`config.mk`:
```
export PLATFORM = ihp-sg13g2
export DESIGN_NAME = seg7_scan_driver
export DESIGN_NICKNAME = d
export VERILOG_FILES = /design/src/rtl/seg7_pkg.sv /design/src/rtl/seg7_scan_driver_hex_to_seg7.sv /design/src/rtl/seg7_scan_driver.sv
export SDC_FILE = /design/constraint.sdc
export NUM_CORES = 1
export LEC_CHECK = 0
export BUFFER_PORTS_ARGS = -buffer_cell sg13g2_buf_4
export CAP_MARGIN = 0
export CORE_ASPECT_RATIO = 1.25
export CORE_MARGIN = 25
export CORE_UTILIZATION = 60
export CTS_BUF_LIST = sg13g2_buf_8
export DETAILED_ROUTE_END_ITERATION = 10
export GPL_TIMING_DRIVEN = 0
export PLACE_DENSITY = 0.95
export RECOVER_POWER = 50
export SLEW_MARGIN = 20
export SYNTH_ARGS = -nofsm -noshare
export SYNTH_HDL_FRONTEND = slang
export SYNTH_HIERARCHICAL = 1
export SYNTH_SLANG_ARGS = --single-unit
```
`constraint.sdc`:
```
create_clock -name clk -period 4.5 [get_ports clk]
set_input_delay 0.675 -clock clk [delete_from_list [all_inputs] [get_ports clk]]
set_output_delay 0.675 -clock clk [all_outputs]
set_load 0.005 [all_outputs]
```
`src/rtl/seg7_pkg.sv`:
```
// Shared types and constants for the 4-digit seven-segment scan driver.
// Contents:
//   seg7_state_e : scan FSM state (all-off gap, digit lit)
//   seg7_word_t  : buffered display word (decimal points + hex nibbles)
//   SEG_OFF      : segment pattern with every segment dark (active-low)
//   AN_OFF       : anode pattern with every digit dark (active-low)
//   hex_seg()    : hex nibble -> {g,f,e,d,c,b,a} active-low segment pattern
package seg7_pkg;

  typedef enum logic {
    ST_BLANK = 1'b0,
    ST_ON    = 1'b1
  } seg7_state_e;

  typedef struct packed {
    logic [3:0]  dp;    // decimal point per digit, active-high
    logic [15:0] data;  // digit k is data[4k+3:4k], digit 0 rightmost
  } seg7_word_t;

  localparam logic [6:0] SEG_OFF = 7'b111_1111;
  localparam logic [3:0] AN_OFF  = 4'b1111;

  function automatic logic [6:0] hex_seg(input logic [3:0] nib);
    logic [6:0] s;
    s = SEG_OFF;
    case (nib)
      4'h0: s = 7'b100_0000;
      4'h1: s = 7'b111_1001;
      4'h2: s = 7'b010_0100;
      4'h3: s = 7'b011_0000;
      4'h4: s = 7'b001_1001;
      4'h5: s = 7'b001_0010;
      4'h6: s = 7'b000_0010;
      4'h7: s = 7'b111_1000;
      4'h8: s = 7'b000_0000;
      4'h9: s = 7'b001_0000;
      4'hA: s = 7'b000_1000;
      4'hB: s = 7'b000_0011;
      4'hC: s = 7'b100_0110;
      4'hD: s = 7'b010_0001;
      4'hE: s = 7'b000_0110;
      4'hF: s = 7'b000_1110;
      default: s = SEG_OFF;
    endcase
    return s;
  endfunction

endpackage

```
`src/rtl/seg7_scan_driver_hex_to_seg7.sv`:
```
// Purely combinational hex-digit decoder.
// Ports:
//   nib_i : 4-bit hex nibble
//   seg_o : {g,f,e,d,c,b,a}, active-low
module hex_to_seg7
  import seg7_pkg::*;
(
  input  logic [3:0] nib_i,
  output logic [6:0] seg_o
);

  assign seg_o = hex_seg(nib_i);

endmodule

```
`src/rtl/seg7_scan_driver.sv`:
```
// Time-multiplexed driver for a 4-digit common-anode seven-segment display.
// Each digit is preceded by BLANK_CYC all-off cycles and lit for ON_CYC
// cycles. The shown word is double-buffered and only replaced at the frame
// boundary (last lit cycle of digit 3) so a frame never mixes two words.
// Ports:
//   clk         : clock
//   rst_n       : synchronous reset, active-HIGH despite the name
//   data_in     : word to display, digit k = data_in[4k+3:4k]
//   data_valid  : one-cycle strobe capturing data_in / dp_in
//   dp_in       : per-digit decimal points, active-high
//   blank_lz    : leading-zero blanking enable (level)
//   seg         : {g,f,e,d,c,b,a}, active-low, registered
//   dp          : decimal point, active-low, registered
//   an          : anodes, active-low, registered
//   frame_tick  : one-cycle pulse when the new word is first held
//   dbg_state_o : current scan FSM state
//
// Handshake: data_valid is a fire-and-forget strobe with no ready; every
// strobe is accepted and the most recent one before a commit is displayed.
module seg7_scan_driver
  import seg7_pkg::*;
#(
  parameter int ON_CYC    = 1000,
  parameter int BLANK_CYC = 4
) (
  input  logic        clk,
  input  logic        rst_n,
  input  logic [15:0] data_in,
  input  logic        data_valid,
  input  logic [3:0]  dp_in,
  input  logic        blank_lz,
  output logic [6:0]  seg,
  output logic        dp,
  output logic [3:0]  an,
  output logic        frame_tick,
  output seg7_state_e dbg_state_o
);

  localparam int MAXC = (ON_CYC > BLANK_CYC) ? ON_CYC : BLANK_CYC;
  localparam int CW   = (MAXC > 1) ? $clog2(MAXC) : 1;
  localparam logic [CW-1:0] ON_LAST    = CW'(ON_CYC - 1);
  localparam logic [CW-1:0] BLANK_LAST = CW'(BLANK_CYC - 1);

  seg7_state_e   state_q, state_d;
  logic [CW-1:0] cnt_q, cnt_d;
  logic [1:0]    idx_q, idx_d;
  seg7_word_t    pend_q, pend_d;
  logic          pend_vld_q, pend_vld_d;
  seg7_word_t    disp_q, disp_d;
  logic [6:0]    seg_q, seg_d;
  logic          dp_q, dp_d;
  logic [3:0]    an_q, an_d;
  logic          tick_q;
  logic          commit;

  logic [3:0]    nib;
  logic [6:0]    seg_raw;
  logic [3:0]    hi_zero;
  logic          digit_blank;

  // Scan FSM: commit happens on the ON->BLANK transition out of digit 3.
  always_comb begin
    state_d = state_q;
    cnt_d   = cnt_q + 1'b1;
    idx_d   = idx_q;
    commit  = 1'b0;
    case (state_q)
      ST_BLANK: begin
        if (cnt_q == BLANK_LAST) begin
          state_d = ST_ON;
          cnt_d   = '0;
        end
      end
      ST_ON: begin
        if (cnt_q == ON_LAST) begin
          state_d = ST_BLANK;
          cnt_d   = '0;
          idx_d   = idx_q + 2'd1;
          commit  = (idx_q == 2'd3);
        end
      end
      default: begin
        state_d = ST_BLANK;
        cnt_d   = '0;
      end
    endcase
  end

  // Double buffer. A strobe landing on the commit cycle bypasses the pending
  // register so it is not delayed by a whole frame.
  always_comb begin
    pend_d     = pend_q;
    pend_vld_d = pend_vld_q;
    disp_d     = disp_q;
    if (commit) begin
      pend_vld_d = 1'b0;
      if (data_valid) begin
        disp_d = '{dp: dp_in, data: data_in};
      end else if (pend_vld_q) begin
        disp_d = pend_q;
      end
    end else if (data_valid) begin
      pend_d     = '{dp: dp_in, data: data_in};
      pend_vld_d = 1'b1;
    end
  end

  assign nib = 4'(disp_q.data >> {idx_q, 2'b00});

  hex_to_seg7 u_hex_to_seg7 (
    .nib_i (nib),
    .seg_o (seg_raw)
  );

  // hi_zero[k]: nibble k and every nibble above it are zero.
  always_comb begin
    hi_zero[3] = (disp_q.data[15:12] == 4'h0);
    hi_zero[2] = hi_zero[3] && (disp_q.data[11:8] == 4'h0);
    hi_zero[1] = hi_zero[2] && (disp_q.data[7:4] == 4'h0);
    hi_zero[0] = 1'b0;
  end

  assign digit_blank = blank_lz && hi_zero[idx_q];

  // Output pattern is latched on the first ON cycle and held for the rest of
  // the digit, so blank_lz only matters at ON entry.
  always_comb begin
    an_d  = AN_OFF;
    seg_d = SEG_OFF;
    dp_d  = 1'b1;
    if (state_q == ST_ON) begin
      if (cnt_q == '0) begin
        an_d  = ~(4'b0001 << idx_q);
        seg_d = digit_blank ? SEG_OFF : seg_raw;
        dp_d  = ~disp_q.dp[idx_q];
      end else begin
        an_d  = an_q;
        seg_d = seg_q;
        dp_d  = dp_q;
      end
    end
  end

  always_ff @(posedge clk) begin
    if (rst_n) begin
      state_q    <= ST_BLANK;
      cnt_q      <= '0;
      idx_q      <= 2'd0;
      pend_q     <= '0;
      pend_vld_q <= 1'b0;
      disp_q     <= '0;
      seg_q      <= SEG_OFF;
      dp_q       <= 1'b1;
      an_q       <= AN_OFF;
      tick_q     <= 1'b0;
    end else begin
      state_q    <= state_d;
      cnt_q      <= cnt_d;
      idx_q      <= idx_d;
      pend_q     <= pend_d;
      pend_vld_q <= pend_vld_d;
      disp_q     <= disp_d;
      seg_q      <= seg_d;
      dp_q       <= dp_d;
      an_q       <= an_d;
      tick_q     <= commit;
    end
  end

  assign seg         = seg_q;
  assign dp          = dp_q;
  assign an          = an_q;
  assign frame_tick  = tick_q;
  assign dbg_state_o = state_q;

endmodule

```
==> results of run 1 <==
==> synth_stat cells <==
master    count
a21oi_1      26
a221oi_1      7
a22oi_1       4
and2_1        6
and3_1        2
and4_1        2
buf_1        24
buf_2         3
buf_4         2
buf_8         4
dfrbpq_1     67
inv_1         5
mux2_1       41
mux4_1        5
nand2_1      48
nand2b_1      4
nand3_1      10
nand3b_1      1
nand4_1       3
nor2_1       20
nor2b_1      64
nor2b_2       4
nor3_1       26
nor4_1        5
nor4_2        1
o21ai_1      14
or2_1         3
tiehi         1
xnor2_1       4
xor2_1        6
==> metal layers <==
layer   routed length (um)  up-vias  GRT usage, %
Metal1                   -     1717             -
Metal2                7500     1546          22.5
Metal3                5250      166          10.7
Metal4                1130        0         0.596
Metal5                   0        -             0
==> worst reg2reg max path: stages (launching register included) <==
cell	delay [ns]
dfrbpq_1	0.20
buf_1	0.10
buf_1	0.29
mux4_1	0.34
buf_8	0.09
buf_1	0.15
nor2b_1	0.15
o21ai_1	0.11
o21ai_1	0.13
nor3_1	0.08
a221oi_1	0.14
==> cell families (layout without fill, tap and decap cells) <==
kind of cell | count (synthesis) | in the layout | synth area share [%]
AO/OA/AOI/OAI | 51 | 51 | 7.28
XOR/XNOR | 10 | 10 | 2.08
buffers and inverters | 38 | 134 | 5.05
flip-flops | 67 | 67 | 47.1
multiplexers | 46 | 46 | 13.4
other | 1 | 67 | 0.104
AND/OR/NAND/NOR | 199 | 199 | 25.0
==> stage by stage <==
stage | total power [mW] | util [%] | area (sq um)
floorplan | 0.873 | - | 7450
global placement | 0.898 | 71.4 | 7990
detailed placement | 0.908 | 73.3 | 8200
CTS | 1.37 | 77.5 | 8670
global route | 1.40 | 77.2 | 8640
finish | 1.36 | 77.2 | 8640
==> power groups by stage <==
stage / Clock [mW] / Combinational, mW / Sequential [mW]
2_1_floorplan: 0 / 0.0530 / 0.820
3_5_place_dp: 0 / 0.0862 / 0.821
3_3_place_gp: 0 / 0.0772 / 0.821
6_report: 0.456 / 0.0881 / 0.814
4_1_cts: 0.466 / 0.0872 / 0.815
5_1_grt: 0.491 / 0.0977 / 0.815
==> worst paths after layout <==
path | to | slack (ns)
worst max-delay path | seg[3] | 2.58
worst min-delay path | dp | 0.33
worst max register to register | seg[3] | 2.58
worst min register to register | dp | 0.33
==> sequential cells by signal, indices dropped and copies added, names as in the netlist <==
name	flops
disp_q	20
an	4
pend_vld_q	1
cnt_q	10
seg	7
pend_q	20
frame_tick	1
idx_q	2
dbg_state_o	1
dp	1
==> cell type report <==
class	count	area [sq um]	share of cell area (%)
Sequential cell	67	3280	38.0
Timing Repair Buffer	66	748	8.65
Clock inverter	13	70.8	0.819
Buffer	33	305	3.53
Tie cell	67	486	5.63
Clock buffer	17	401	4.64
Multi-Input combinational cell	306	3320	38.4
Inverter	5	27.2	0.315
==> results by group, run 1 <==
Logic synthesis
  – Synth Instances: 412
  – Sequential element share of the synthesized area: 47.1%
  – Yosys top cell area share: 47.1%
  – YS warnings: 4
  – Synth area leader: dfrbpq_1
  – Distinct cells, synth: 30
  – Mapped Area: 0.00697 sq mm
  – Top post-synthesis cells by area: dfrbpq_1 (47%), mux2_1 (11%), nor2b_1 (8.3%), nand2_1 (5.0%), a21oi_1 (3.4%)
  – Avg Synthesized Cell Area: 16.9 sq um
  – Seq cells post-synth: 67

Floorplanning
  – Die Area: 0.0250 sq mm
  – # IOs: 38
  – Tap Count: 0
  – Cell row count: 31
  – Core box area: 0.0112 sq mm
  – Chip width: 146 um
  – Die height: 171 um
  – Initial Util: 62.3%

Setup path
  – CP Launch Type: flop
  – CP Capture Type: flop
  – CP Launch Point: idx_q[0]
  – Critical Setup Path Class: flop to flop
  – Critical path's largest stage delay: 0.34 ns
  – Critical path depth in cells: 10
  – CP Buf/Inv Count: 4
  – Crit path max fanout: 8
  – Arrival time at the worst endpoint: 2.01 ns
  – CP max stage cell: mux4_1
  – R2R cell count: 10
  – CP cell instances: buf_1, buf_1, mux4_1, buf_8, buf_1, nor2b_1, o21ai_1, o21ai_1, nor3_1, a221oi_1
  – Largest delay share family, worst path: buffers and inverters
  – Reg-to-reg startpoint: idx_q[0]
  – CP dominant cell by count: buf_1
  – Required time worst endpoint: 4.59 ns

Drt
  – Drt pass-1 iters: 4
  – Final WL: 13900 um
  – Vias: 3429
  – Post-route DRC: 0
  – Routed Antenna Nets: 0
  – Initial DRC count: 272
  – Via/cell ratio: 5.97
  – Wire length per cell: 24.2 um

Clock network
  – H-tree depth: 4
  – CTS Buf Count: 17
  – Setup Buffers After CTS: 0
  – # hold bufs at CTS: 0
  – Root Buffer: buf_8
  – Clk sinks: 67
  – Post-CTS Resized: 0
  – Clk slew on worst S/H paths: 0.03 ns
  – Clock insertion delay at the later pin of the skew report: 0.23 ns
  – Bufs on Longest Clock Path: 2
  – TritonCTS clock tree: done

Timing
  – Endpoints failing setup: 0
  – Setup TNS: 0 ns
  – Slew headroom: 76.6%
  – Period utilization: 42.7%
  – Clk_skew: 0.00303 ns
  – Max-fanout violation count: 1
  – Worst-margin pin slew: 0.586 ns
  – Final WS setup: 2.58 ns
  – Unrepaired setup endpoints after global routing: false
  – Fin. Hold Viols: 0
  – Fin. max-slew vios: 0
  – FMAX: 0.521 GHz
  – Fin Hold WS: 0.327 ns
  – Minimum clock period: 1.92 ns

Power and ir drop
  – Peak VDD IR: 2370 uV
  – Clock power frac: 33.6%
  – Net Switching: 0.226 mW
  – PD cells: 157 mW/mm^2
  – Comb pwr share: 6.5%
  – Internal power consumption: 1.13 mW
  – Reg power frac: 59.9%
  – Lkg Pwr: 223 nW
  – Switching share of power: 16.6%

Outcome
  – Status: finished, violations left
  – Violated checks: max-fanout violations

Placed design
  – Dpl hpwl: 10900 um
  – Placed cell count: 544
  – Pre-CTS setup slack: 2.62 ns
  – Port bufs: 37
  – Routability cong.: 0.500

Finish
  – Most frequent cells in the layout: dfrbpq_1 (67), tiehi (67), nor2b_1 (64), buf_1 (58), nand2_1 (48)
  – Final Non-Filler Cells: 574
  – Filler cells: 440
  – Area Overhead vs Synth: 23.9%
  – Nets: 587
  – Layout cell share with drive strength beyond 1: 8.19%
  – Diode count: 0

Hold path
  – Hold WC Path Type: flop to flop
  – HP Start: dp
  – Worst Hold Depth: 2

Global route
  – Vias in the first global route: 3441
  – First-pass GRT wire length: 22400 um
  – Largest net degree at the start of global routing: 17
  – Total GRT Usage: 8.05%
  – Initial antenna violation count: 0
  – Grt ovf: 0

Flow run
  – Max-Cap Viols: 0
No activity file was read; power rests on OpenSTA's default activity.
==> inputs of run 2 (changes only) <==
--- a/config.mk
+++ b/config.mk
@@ -5,15 +5,16 @@
 export SDC_FILE = /design/constraint.sdc
 export NUM_CORES = 1
 export LEC_CHECK = 0
+export ABC_AREA = 1
 export BUFFER_PORTS_ARGS = -buffer_cell sg13g2_buf_4
 export CAP_MARGIN = 0
 export CORE_ASPECT_RATIO = 1.25
 export CORE_MARGIN = 25
-export CORE_UTILIZATION = 60
+export CORE_UTILIZATION = 55
 export CTS_BUF_LIST = sg13g2_buf_8
 export DETAILED_ROUTE_END_ITERATION = 10
 export GPL_TIMING_DRIVEN = 0
-export PLACE_DENSITY = 0.95
+export PLACE_DENSITY = 0.92
 export RECOVER_POWER = 50
 export SLEW_MARGIN = 20
 export SYNTH_ARGS = -nofsm -noshare
==> constraint.sdc (replaced) <==
create_clock -name clk -period 1.7 [get_ports clk]
set_input_delay 0.255 -clock clk [delete_from_list [all_inputs] [get_ports clk]]
set_output_delay 0.255 -clock clk [all_outputs]
set_load 0.005 [all_outputs]
==> run 2 against run 1 <==
Against the previous run: the run still ends with max-fanout violations unresolved; first-iteration DRC count shrank 12%; worst hold slack lost 0.046 ns; sequential share of layout area shrank 0.21 points; maximum frequency grew 23%; sequential power grew to 2.7 times the previous value.
==> results by group, run 2 <==
Setup path
  – CP Capture Type: flop
  – Largest delay share family, worst path: simple AND/OR/NAND/NOR gates
  – CP Buf/Inv Count: 2 (-2)
  – CP cell instances: nand2_1, nor2_1, nand3_1, nor2_2, buf_8, buf_1, nand3_1, nand2_1, nor2_1
  – Required time worst endpoint: 1.80 ns (-2.79 ns)
  – Arrival time at the worst endpoint: 1.66 ns (-0.35 ns)
  – Crit path max fanout: 8 (unchanged)
  – Critical path's largest stage delay: 0.23 ns (-0.11 ns)
  – Critical Setup Path Class: flop to flop
  – CP Launch Type: flop
  – CP max stage cell: nor2_1

Clock network
  – TritonCTS clock tree: done
  – # hold bufs at CTS: 0 (unchanged)
  – CTS Buf Count: 17 (unchanged)
  – Clk slew on worst S/H paths: 0.03 ns (about the same)
  – Clk sinks: 67 (unchanged)
  – Clock insertion delay at the later pin of the skew report: 0.23 ns (about the same)
  – Root Buffer: buf_8
  – Bufs on Longest Clock Path: 2 (unchanged)
  – H-tree depth: 4 (unchanged)

Finish
  – Nets: 686 (+17%)
  – Final Cell Area: 0.00869 sq mm (+0.57%)
  – Final Non-Filler Cells: 673 (+17%)
  – Layout cell share with drive strength beyond 1: 12.2% (+4.0 points)
  – Area Overhead vs Synth: 23.3%
  – Most frequent cells in the layout: nand2_1 (100), nor2_1 (75), dfrbpq_1 (67), tiehi (67), nand3_1 (64)
  – Layout Utilization: 69.1% (-8.1 points)
  – Diode count: 0 (unchanged)
  – Filler cells: 623 (+42%)
  – Sequential cell area: 0.00328 sq mm (unchanged)
  – Commonest non-fill, non-tap cell in the layout: nand2_1
  – Multi-input logic area: 0.00315 sq mm (-5.3%)
  – Top flop regs: disp_q: 20 flops, pend_q: 20 flops, cnt_q: 10 flops

Hold path
  – Hold WC Path Type: flop to flop

Power and ir drop
  – Net Switching: 0.621 mW (+170%)
  – Internal power consumption: 3.00 mW (+160%)
  – Total power: 3.62 mW (+170%)
  – Switching share of power: 17.1% (+0.52 points)
  – Peak VDD IR: 4520 uV (+91%)
  – Reg power frac: 59.6% (-0.3 points)
  – Lkg Pwr: 288 nW (+29%)
  – Clock power frac: 33.3% (-0.3 points)
  – PD cells: 416 mW/mm^2 (+160%)
  – Comb pwr share: 7.1% (+0.6 points)

Logic synthesis
  – Yosys top cell area share: 46.6% (-0.51 points)
  – Avg Synthesized Cell Area: 13.7 sq um (-19%)
  – Distinct cells, synth: 27 (-10%)
  – Synth cell count leaders: nand2_1 (99), nor2_1 (74), dfrbpq_1 (67)
  – YS warnings: 4 (unchanged)
  – Compound-Gate Fraction of Synth Area: 7.92% (+0.64 points)
  – Largest family of logic cells by synthesized area: simple AND/OR/NAND/NOR gates
  – Seq cells post-synth: 67 (unchanged)
  – Sequential element share of the synthesized area: 46.6% (-0.51 points)
  – Mapped Area: 0.00705 sq mm (+1.1%)
  – Synth Instances: 516 (+25%)
  – Ys flop type: dfrbpq_1
  – Most frequent cell after synthesis: nand2_1
  – Xor and xnor fraction of the mapped netlist area: 0.412% (-1.7 points)
  – Multiplexer area fraction after synthesis: 0% (-13 points)
  – Synth area leader: dfrbpq_1
  – Top post-synthesis cells by area: dfrbpq_1 (47%), nand2_1 (10%), nand3_1 (8.2%), nor2_1 (7.6%), a21oi_1 (6.2%)
  – Area share of and/or/nand/nor cells after synthesis: 36.5% (+11 points)

Drt
  – Initial DRC count: 240 (-12%)
  – Wire length per cell: 20.0 um (-17%)
  – Final WL: 13400 um (-3.1%)
  – Routed Antenna Nets: 0 (unchanged)
  – Drt pass-1 iters: 4 (unchanged)
  – Via/cell ratio: 5.49 (-8.1%)
  – WL Metal4: 880 um (-22%)
  – WL Metal2: 7460 um (-0.45%)
  – Metal3 wire len: 5100 um (-2.8%)
  – Vias: 3694 (+7.7%)
  – Post-route DRC: 0 (unchanged)

Timing
  – Setup TNS: 0 ns (unchanged)
  – Endpoints failing setup: 0 (unchanged)
  – Period utilization: 91.8% (+49 points)
  – Fin. max-slew vios: 0 (unchanged)
  – Max-fanout violation count: 1 (unchanged)
  – Worst-margin pin slew: 0.345 ns (-0.241 ns)
  – Fin. Hold Viols: 0 (unchanged)
  – Clk_skew: 0.00921 ns (+0.00618 ns)
  – Unrepaired setup endpoints after global routing: false
  – FMAX: 0.641 GHz (+23%)
  – Minimum clock period: 1.56 ns (-0.361 ns)
  – Slew headroom: 86.3% (+9.6 points)

Floorplanning
  – Chip width: 151 um (+3.3%)
  – Initial Util: 56.1% (-6.2 points)
  – Cell row count: 33 (+6.5%)
  – Core box area: 0.0126 sq mm (+12%)
  – Die height: 177 um (+3.5%)
  – # IOs: 38 (unchanged)
  – Die Area: 0.0267 sq mm (+7.0%)
  – Tap Count: 0 (unchanged)

Placed design
  – Routability cong.: 0.492 (-1.6%)
  – Port bufs: 35 (-5.4%)
  – Dpl hpwl: 10800 um (-1.2%)
  – Placed cell count: 642 (+18%)
  – Cell area after placement: 0.00822 sq mm (+0.22%)

Global route
  – First-pass GRT wire length: 22700 um (+1.2%)
  – Largest net degree at the start of global routing: 17 (unchanged)
  – Vias in the first global route: 3697 (+7.4%)
  – Grt ovf: 0 (unchanged)
  – Total GRT Usage: 7.27% (-0.78 points)
  – Initial antenna violation count: 0 (unchanged)

Outcome
  – Violated checks: max-fanout violations
  – Status: finished, violations left

Flow run
  – Max-Cap Viols: 0 (unchanged)
==> run 2: changes by cell type in the layout (fill, tap and decap cells not counted), sizes merged, moves of 16 or more <==
cell,delta
nand2,+54
nor2,+78
a21oi,+22
inv,+43
nor3,-16
nand3,+54
mux2,-41
nor2b,-46
==> run 2: power by group through the flow <==
stage / Combinational, mW / Sequential (mW) / Clock [mW]
final: 0.256 / 2.16 / 1.21
after global routing: 0.289 / 2.16 / 1.30
after floorplan: 0.165 / 2.17 / 0
after CTS: 0.254 / 2.16 / 1.24
after detailed placement: 0.251 / 2.18 / 0
after global placement: 0.227 / 2.17 / 0
==> run 2: worst reg2reg max path, stage by stage (launching register included) <==
cell and delay, ns:
dfrbpq_1 0.20, nand2_1 0.12, nor2_1 0.23, nand3_1 0.15
nor2_2 0.22, buf_8 0.14, buf_1 0.15, nand3_1 0.12
nand2_1 0.07, nor2_1 0.04
==> run 2: layer usage <==
layer | track usage (%) | share of wire (%) | vias to the layer above
Metal5 | 0 | 0 | -
Metal4 | 0.514 | 6.5 | 0
Metal3 | 9.77 | 38 | 150
Metal2 | 20.2 | 55 | 1601
Metal1 | - | - | 1943
==> run 2: repair_timing <==
action                                  4_1_cts  5_1_grt
gates resized for setup                       0        0
endpoints found under the hold margin         0        0
setup buffers                                 0        1
endpoints found under the setup margin        0        1
==> run 2: cell type report <==
cell class	count	share of cell area [%]
repair buffers	61	8.20
clock buffers	17	4.61
inverters	48	3.22
clock inverters	13	0.814
multi-input cells	373	36.2
flip-flops and latches	67	37.8
tie cells	67	5.59
plain buffers	27	3.59
==> run 2: path summary, 6_finish.rpt <==
kind / from / endpoint / slack, ns / depth (start not counted)
max: cnt_q[0] / disp_q[7] / 0.14 / 9
min reg2reg: cnt_q[0] / cnt_q[0] / 0.28 / 1
min: cnt_q[0] / cnt_q[0] / 0.28 / 1
max reg2reg: cnt_q[0] / disp_q[7] / 0.14 / 9
==> run 2: metrics by stage <==
stage	hold WS [ns]	setup WS, ns
final	0.281	0.140
after global routing	0.284	0.00754
after CTS	0.279	0.181
after detailed placement	0.283	0.186
after global placement	0.269	0.253
after floorplan	0.259	0.413
==> run 2: kinds of logic (layout without fill, tap and decap cells) <==
kind of cell	Yosys count	count (layout)
buf+inv	75	166
simple gates	311	311
other cells	1	67
flops	67	67
xor+xnor	2	2
compound gates	60	60
==> inputs of run 3 (changes only) <==
--- a/config.mk
+++ b/config.mk
@@ -8,10 +8,13 @@
 export ABC_AREA = 1
 export BUFFER_PORTS_ARGS = -buffer_cell sg13g2_buf_4
 export CAP_MARGIN = 0
+export CELL_PAD_IN_SITES_DETAIL_PLACEMENT = 0
+export CELL_PAD_IN_SITES_GLOBAL_PLACEMENT = 1
 export CORE_ASPECT_RATIO = 1.25
 export CORE_MARGIN = 25
-export CORE_UTILIZATION = 55
+export CORE_UTILIZATION = 43
 export CTS_BUF_LIST = sg13g2_buf_8
+export CTS_CLUSTER_SIZE = 5
 export DETAILED_ROUTE_END_ITERATION = 10
 export GPL_TIMING_DRIVEN = 0
 export PLACE_DENSITY = 0.92
==> run 3 against run 2 <==
Against the previous run: the run still ends with max-fanout violations unresolved; non-clock buffer count increased by 3; worst hold slack got worse by 0.0042 ns; clock power about the same; sequential cell count unchanged; setup slack improved by 0.029 ns; maximum frequency increased by 1.9%; cell count increased by 0.45%; design area decreased by 0.33%.
==> results by group, run 3 (same netlist as run 2, synthesis figures left out) <==
Outcome
  – Status: finished, violations left
  – Violated checks: max-fanout violations

Timing
  – Minimum clock period: 1.53 ns (-0.0286 ns)
  – Final WS setup: 0.168 ns (+0.0286 ns)
  – Setup TNS: 0 ns (unchanged)
  – Worst-margin pin slew: 0.339 ns (-0.00516 ns)
  – Max-fanout violation count: 1 (unchanged)
  – Clk_skew: 0.00193 ns (-0.00728 ns)
  – Endpoints failing setup: 0 (unchanged)
  – Unrepaired setup endpoints after global routing: false
  – Period utilization: 90.1% (-1.7 points)
  – FMAX: 0.653 GHz (+1.9%)
  – Fin. max-slew vios: 0 (unchanged)
  – Fin. Hold Viols: 0 (unchanged)
  – Slew headroom: 86.5% (+0.21 points)

Clock network
  – Root Buffer: buf_8
  – Clk slew on worst S/H paths: 0.03 ns (about the same)
  – Bufs on Longest Clock Path: 2 (unchanged)
  – Clk sinks: 67 (unchanged)
  – Clock insertion delay at the later pin of the skew report: 0.23 ns (about the same)
  – TritonCTS clock tree: done
  – H-tree depth: 4 (unchanged)
  – CTS Buf Count: 17 (unchanged)
  – Post-CTS Resized: 0 (unchanged)
  – # hold bufs at CTS: 0 (unchanged)

Drt
  – Routed Antenna Nets: 0 (unchanged)
  – WL Metal4: 317 um (-64%)
  – Via/cell ratio: 5.26 (-4.2%)
  – Vias: 3556 (-3.7%)
  – Drt pass-1 iters: 4 (unchanged)
  – Metal3 wire len: 5410 um (+6.0%)
  – Initial DRC count: 156 (-35%)
  – Max Used Layer: Metal4
  – Post-route DRC: 0 (unchanged)
  – WL Metal2: 7710 um (+3.3%)
  – Final WL: 13400 um (-0.11%)
  – Wire length per cell: 19.9 um (-0.55%)

Flow run
  – Max-Cap Viols: 0 (unchanged)

Power and ir drop
  – Reg power frac: 59.5% (about the same)
  – Switching share of power: 17.3% (+0.15 points)
  – Lkg Pwr: 487 nW (+69%)
  – Clock power frac: 33.6% (+0.3 points)
  – Net Switching: 0.627 mW (+1.0%)
  – Total power: 3.63 mW (+0.18%)
  – PD cells: 419 mW/mm^2 (+0.52%)
  – Peak VDD IR: 6600 uV (+46%)
  – Comb pwr share: 6.9% (-0.2 points)
  – Internal power consumption: 3.00 mW (about the same)

Global route
  – Largest net degree at the start of global routing: 17 (unchanged)
  – Grt ovf: 0 (unchanged)
  – Vias in the first global route: 3525 (-4.7%)
  – Total GRT Usage: 6.15% (-1.1 points)
  – Initial antenna violation count: 0 (unchanged)
  – First-pass GRT wire length: 21800 um (-3.6%)

Floorplanning
  – # IOs: 38 (unchanged)
  – Cell row count: 37 (+12%)
  – Core box area: 0.0159 sq mm (+27%)
  – Chip width: 165 um (+8.8%)
  – Die height: 193 um (+9.4%)
  – Die Area: 0.0318 sq mm (+19%)
  – Initial Util: 44.3% (-12 points)
  – Tap Count: 0 (unchanged)

Setup path
  – Crit path max fanout: 6 (-2)
  – CP cell instances: inv_1, nor2_1, a22oi_1, o21ai_1, buf_2, inv_4, nand2_1, nor2_1, nor2_1, nor2_1, inv_1, nand3_1, nand2_1, nand2_1
  – CP Capture Type: flop
  – Required time worst endpoint: 1.81 ns (about the same)
  – Critical path's largest stage delay: 0.22 ns (about the same)
  – Arrival time at the worst endpoint: 1.64 ns (-0.02 ns)
  – CP dominant cell by count: nor2_1
  – CP Launch Type: flop
  – CP max stage cell: dfrbpq_1
  – Critical Setup Path Class: flop to flop

Finish
  – Filler cells: 937 (+50%)
  – Commonest non-fill, non-tap cell in the layout: nand2_1
  – Area Overhead vs Synth: 22.9%
  – Most frequent cells in the layout: nand2_1 (100), nor2_1 (74), dfrbpq_1 (67), tiehi (67), nand3_1 (64)
  – Final Cell Area: 0.00866 sq mm (-0.33%)
  – Layout Utilization: 54.4% (-15 points)
  – Top flop regs: disp_q: 20 flops, pend_q: 20 flops, cnt_q: 10 flops
  – Diode count: 0 (unchanged)
  – Layout cell share with drive strength beyond 1: 11.8% (-0.35 points)
  – Nets: 689 (+0.44%)

Placed design
  – Pre-CTS setup slack: 0.177 ns (-0.00968 ns)
  – Routability cong.: 0.514 (+4.5%)
  – Dpl hpwl: 10500 um (-2.3%)
  – Cell area after placement: 0.00822 sq mm (unchanged)
  – Port bufs: 35 (unchanged)

Hold path
  – Hold WC Path Type: flop to flop
## run 3: cell count changes in the layout (fill, tap and decap cells not counted)
cell    before  now
buf_4       22   21
nor2_2      23   24
buf_1       39   45
buf_8       24   21
nor2_1      75   74
buf_2        6    7
## run 3: repair_timing
item,in CTS,in global routing
setup buffers,0,4
endpoints found under the setup margin,0,1
hold endpoints to repair,0,0
## run 3: final timing paths
kind         depth (start not counted)  slack [ns]  endpoint      from
max                                 14        0.17    seg[1]  idx_q[1]
min                                  1        0.28  cnt_q[0]  cnt_q[0]
max reg2reg                         14        0.17    seg[1]  idx_q[1]
min reg2reg                          1        0.28  cnt_q[0]  cnt_q[0]
## run 3: per-stage QoR
step           instances  hold slack [ns]
2_1_floorplan        582            0.259
3_3_place_gp         617            0.271
3_5_place_dp         642            0.282
4_1_cts              672            0.275
5_1_grt              676            0.279
6_report             676            0.277
## run 3: critical path, delay by kind of cell, from the launching register on
family / cells / cell delay [ns]
buf+inv: 4 / 0.29
compound gates: 2 / 0.29
simple gates: 8 / 0.58
flops: 1 / 0.22
## run 3: power by group through the flow
stage          logic [mW]  clock network, mW  registers (mW)
2_1_floorplan       0.165                  0            2.17
3_3_place_gp        0.232                  0            2.17
3_5_place_dp        0.250                  0            2.18
4_1_cts             0.253               1.25            2.16
5_1_grt             0.285               1.33            2.16
6_report            0.251               1.22            2.16
## run 3: final cells by class
type                            instances  area [sq um]  share of cell area (%)
Buffer                                 27           272                    3.14
Clock buffer                           17           401                    4.63
Clock inverter                         13          70.8                   0.817
Inverter                               48           279                    3.23
Multi-Input combinational cell        373          3150                    36.4
Sequential cell                        67          3280                    37.9
Tie cell                               67           486                    5.61
Timing Repair Buffer                   64           720                    8.32
## run 3: routing by layer
| layer | vias up | global-route usage (%) |
|---|---|---|
| Metal3 | 59 | 8.80 |
| Metal1 | 1941 | - |
| Metal2 | 1556 | 16.4 |
| Metal4 | 0 | 0.259 |
| Metal5 | - | 0 |
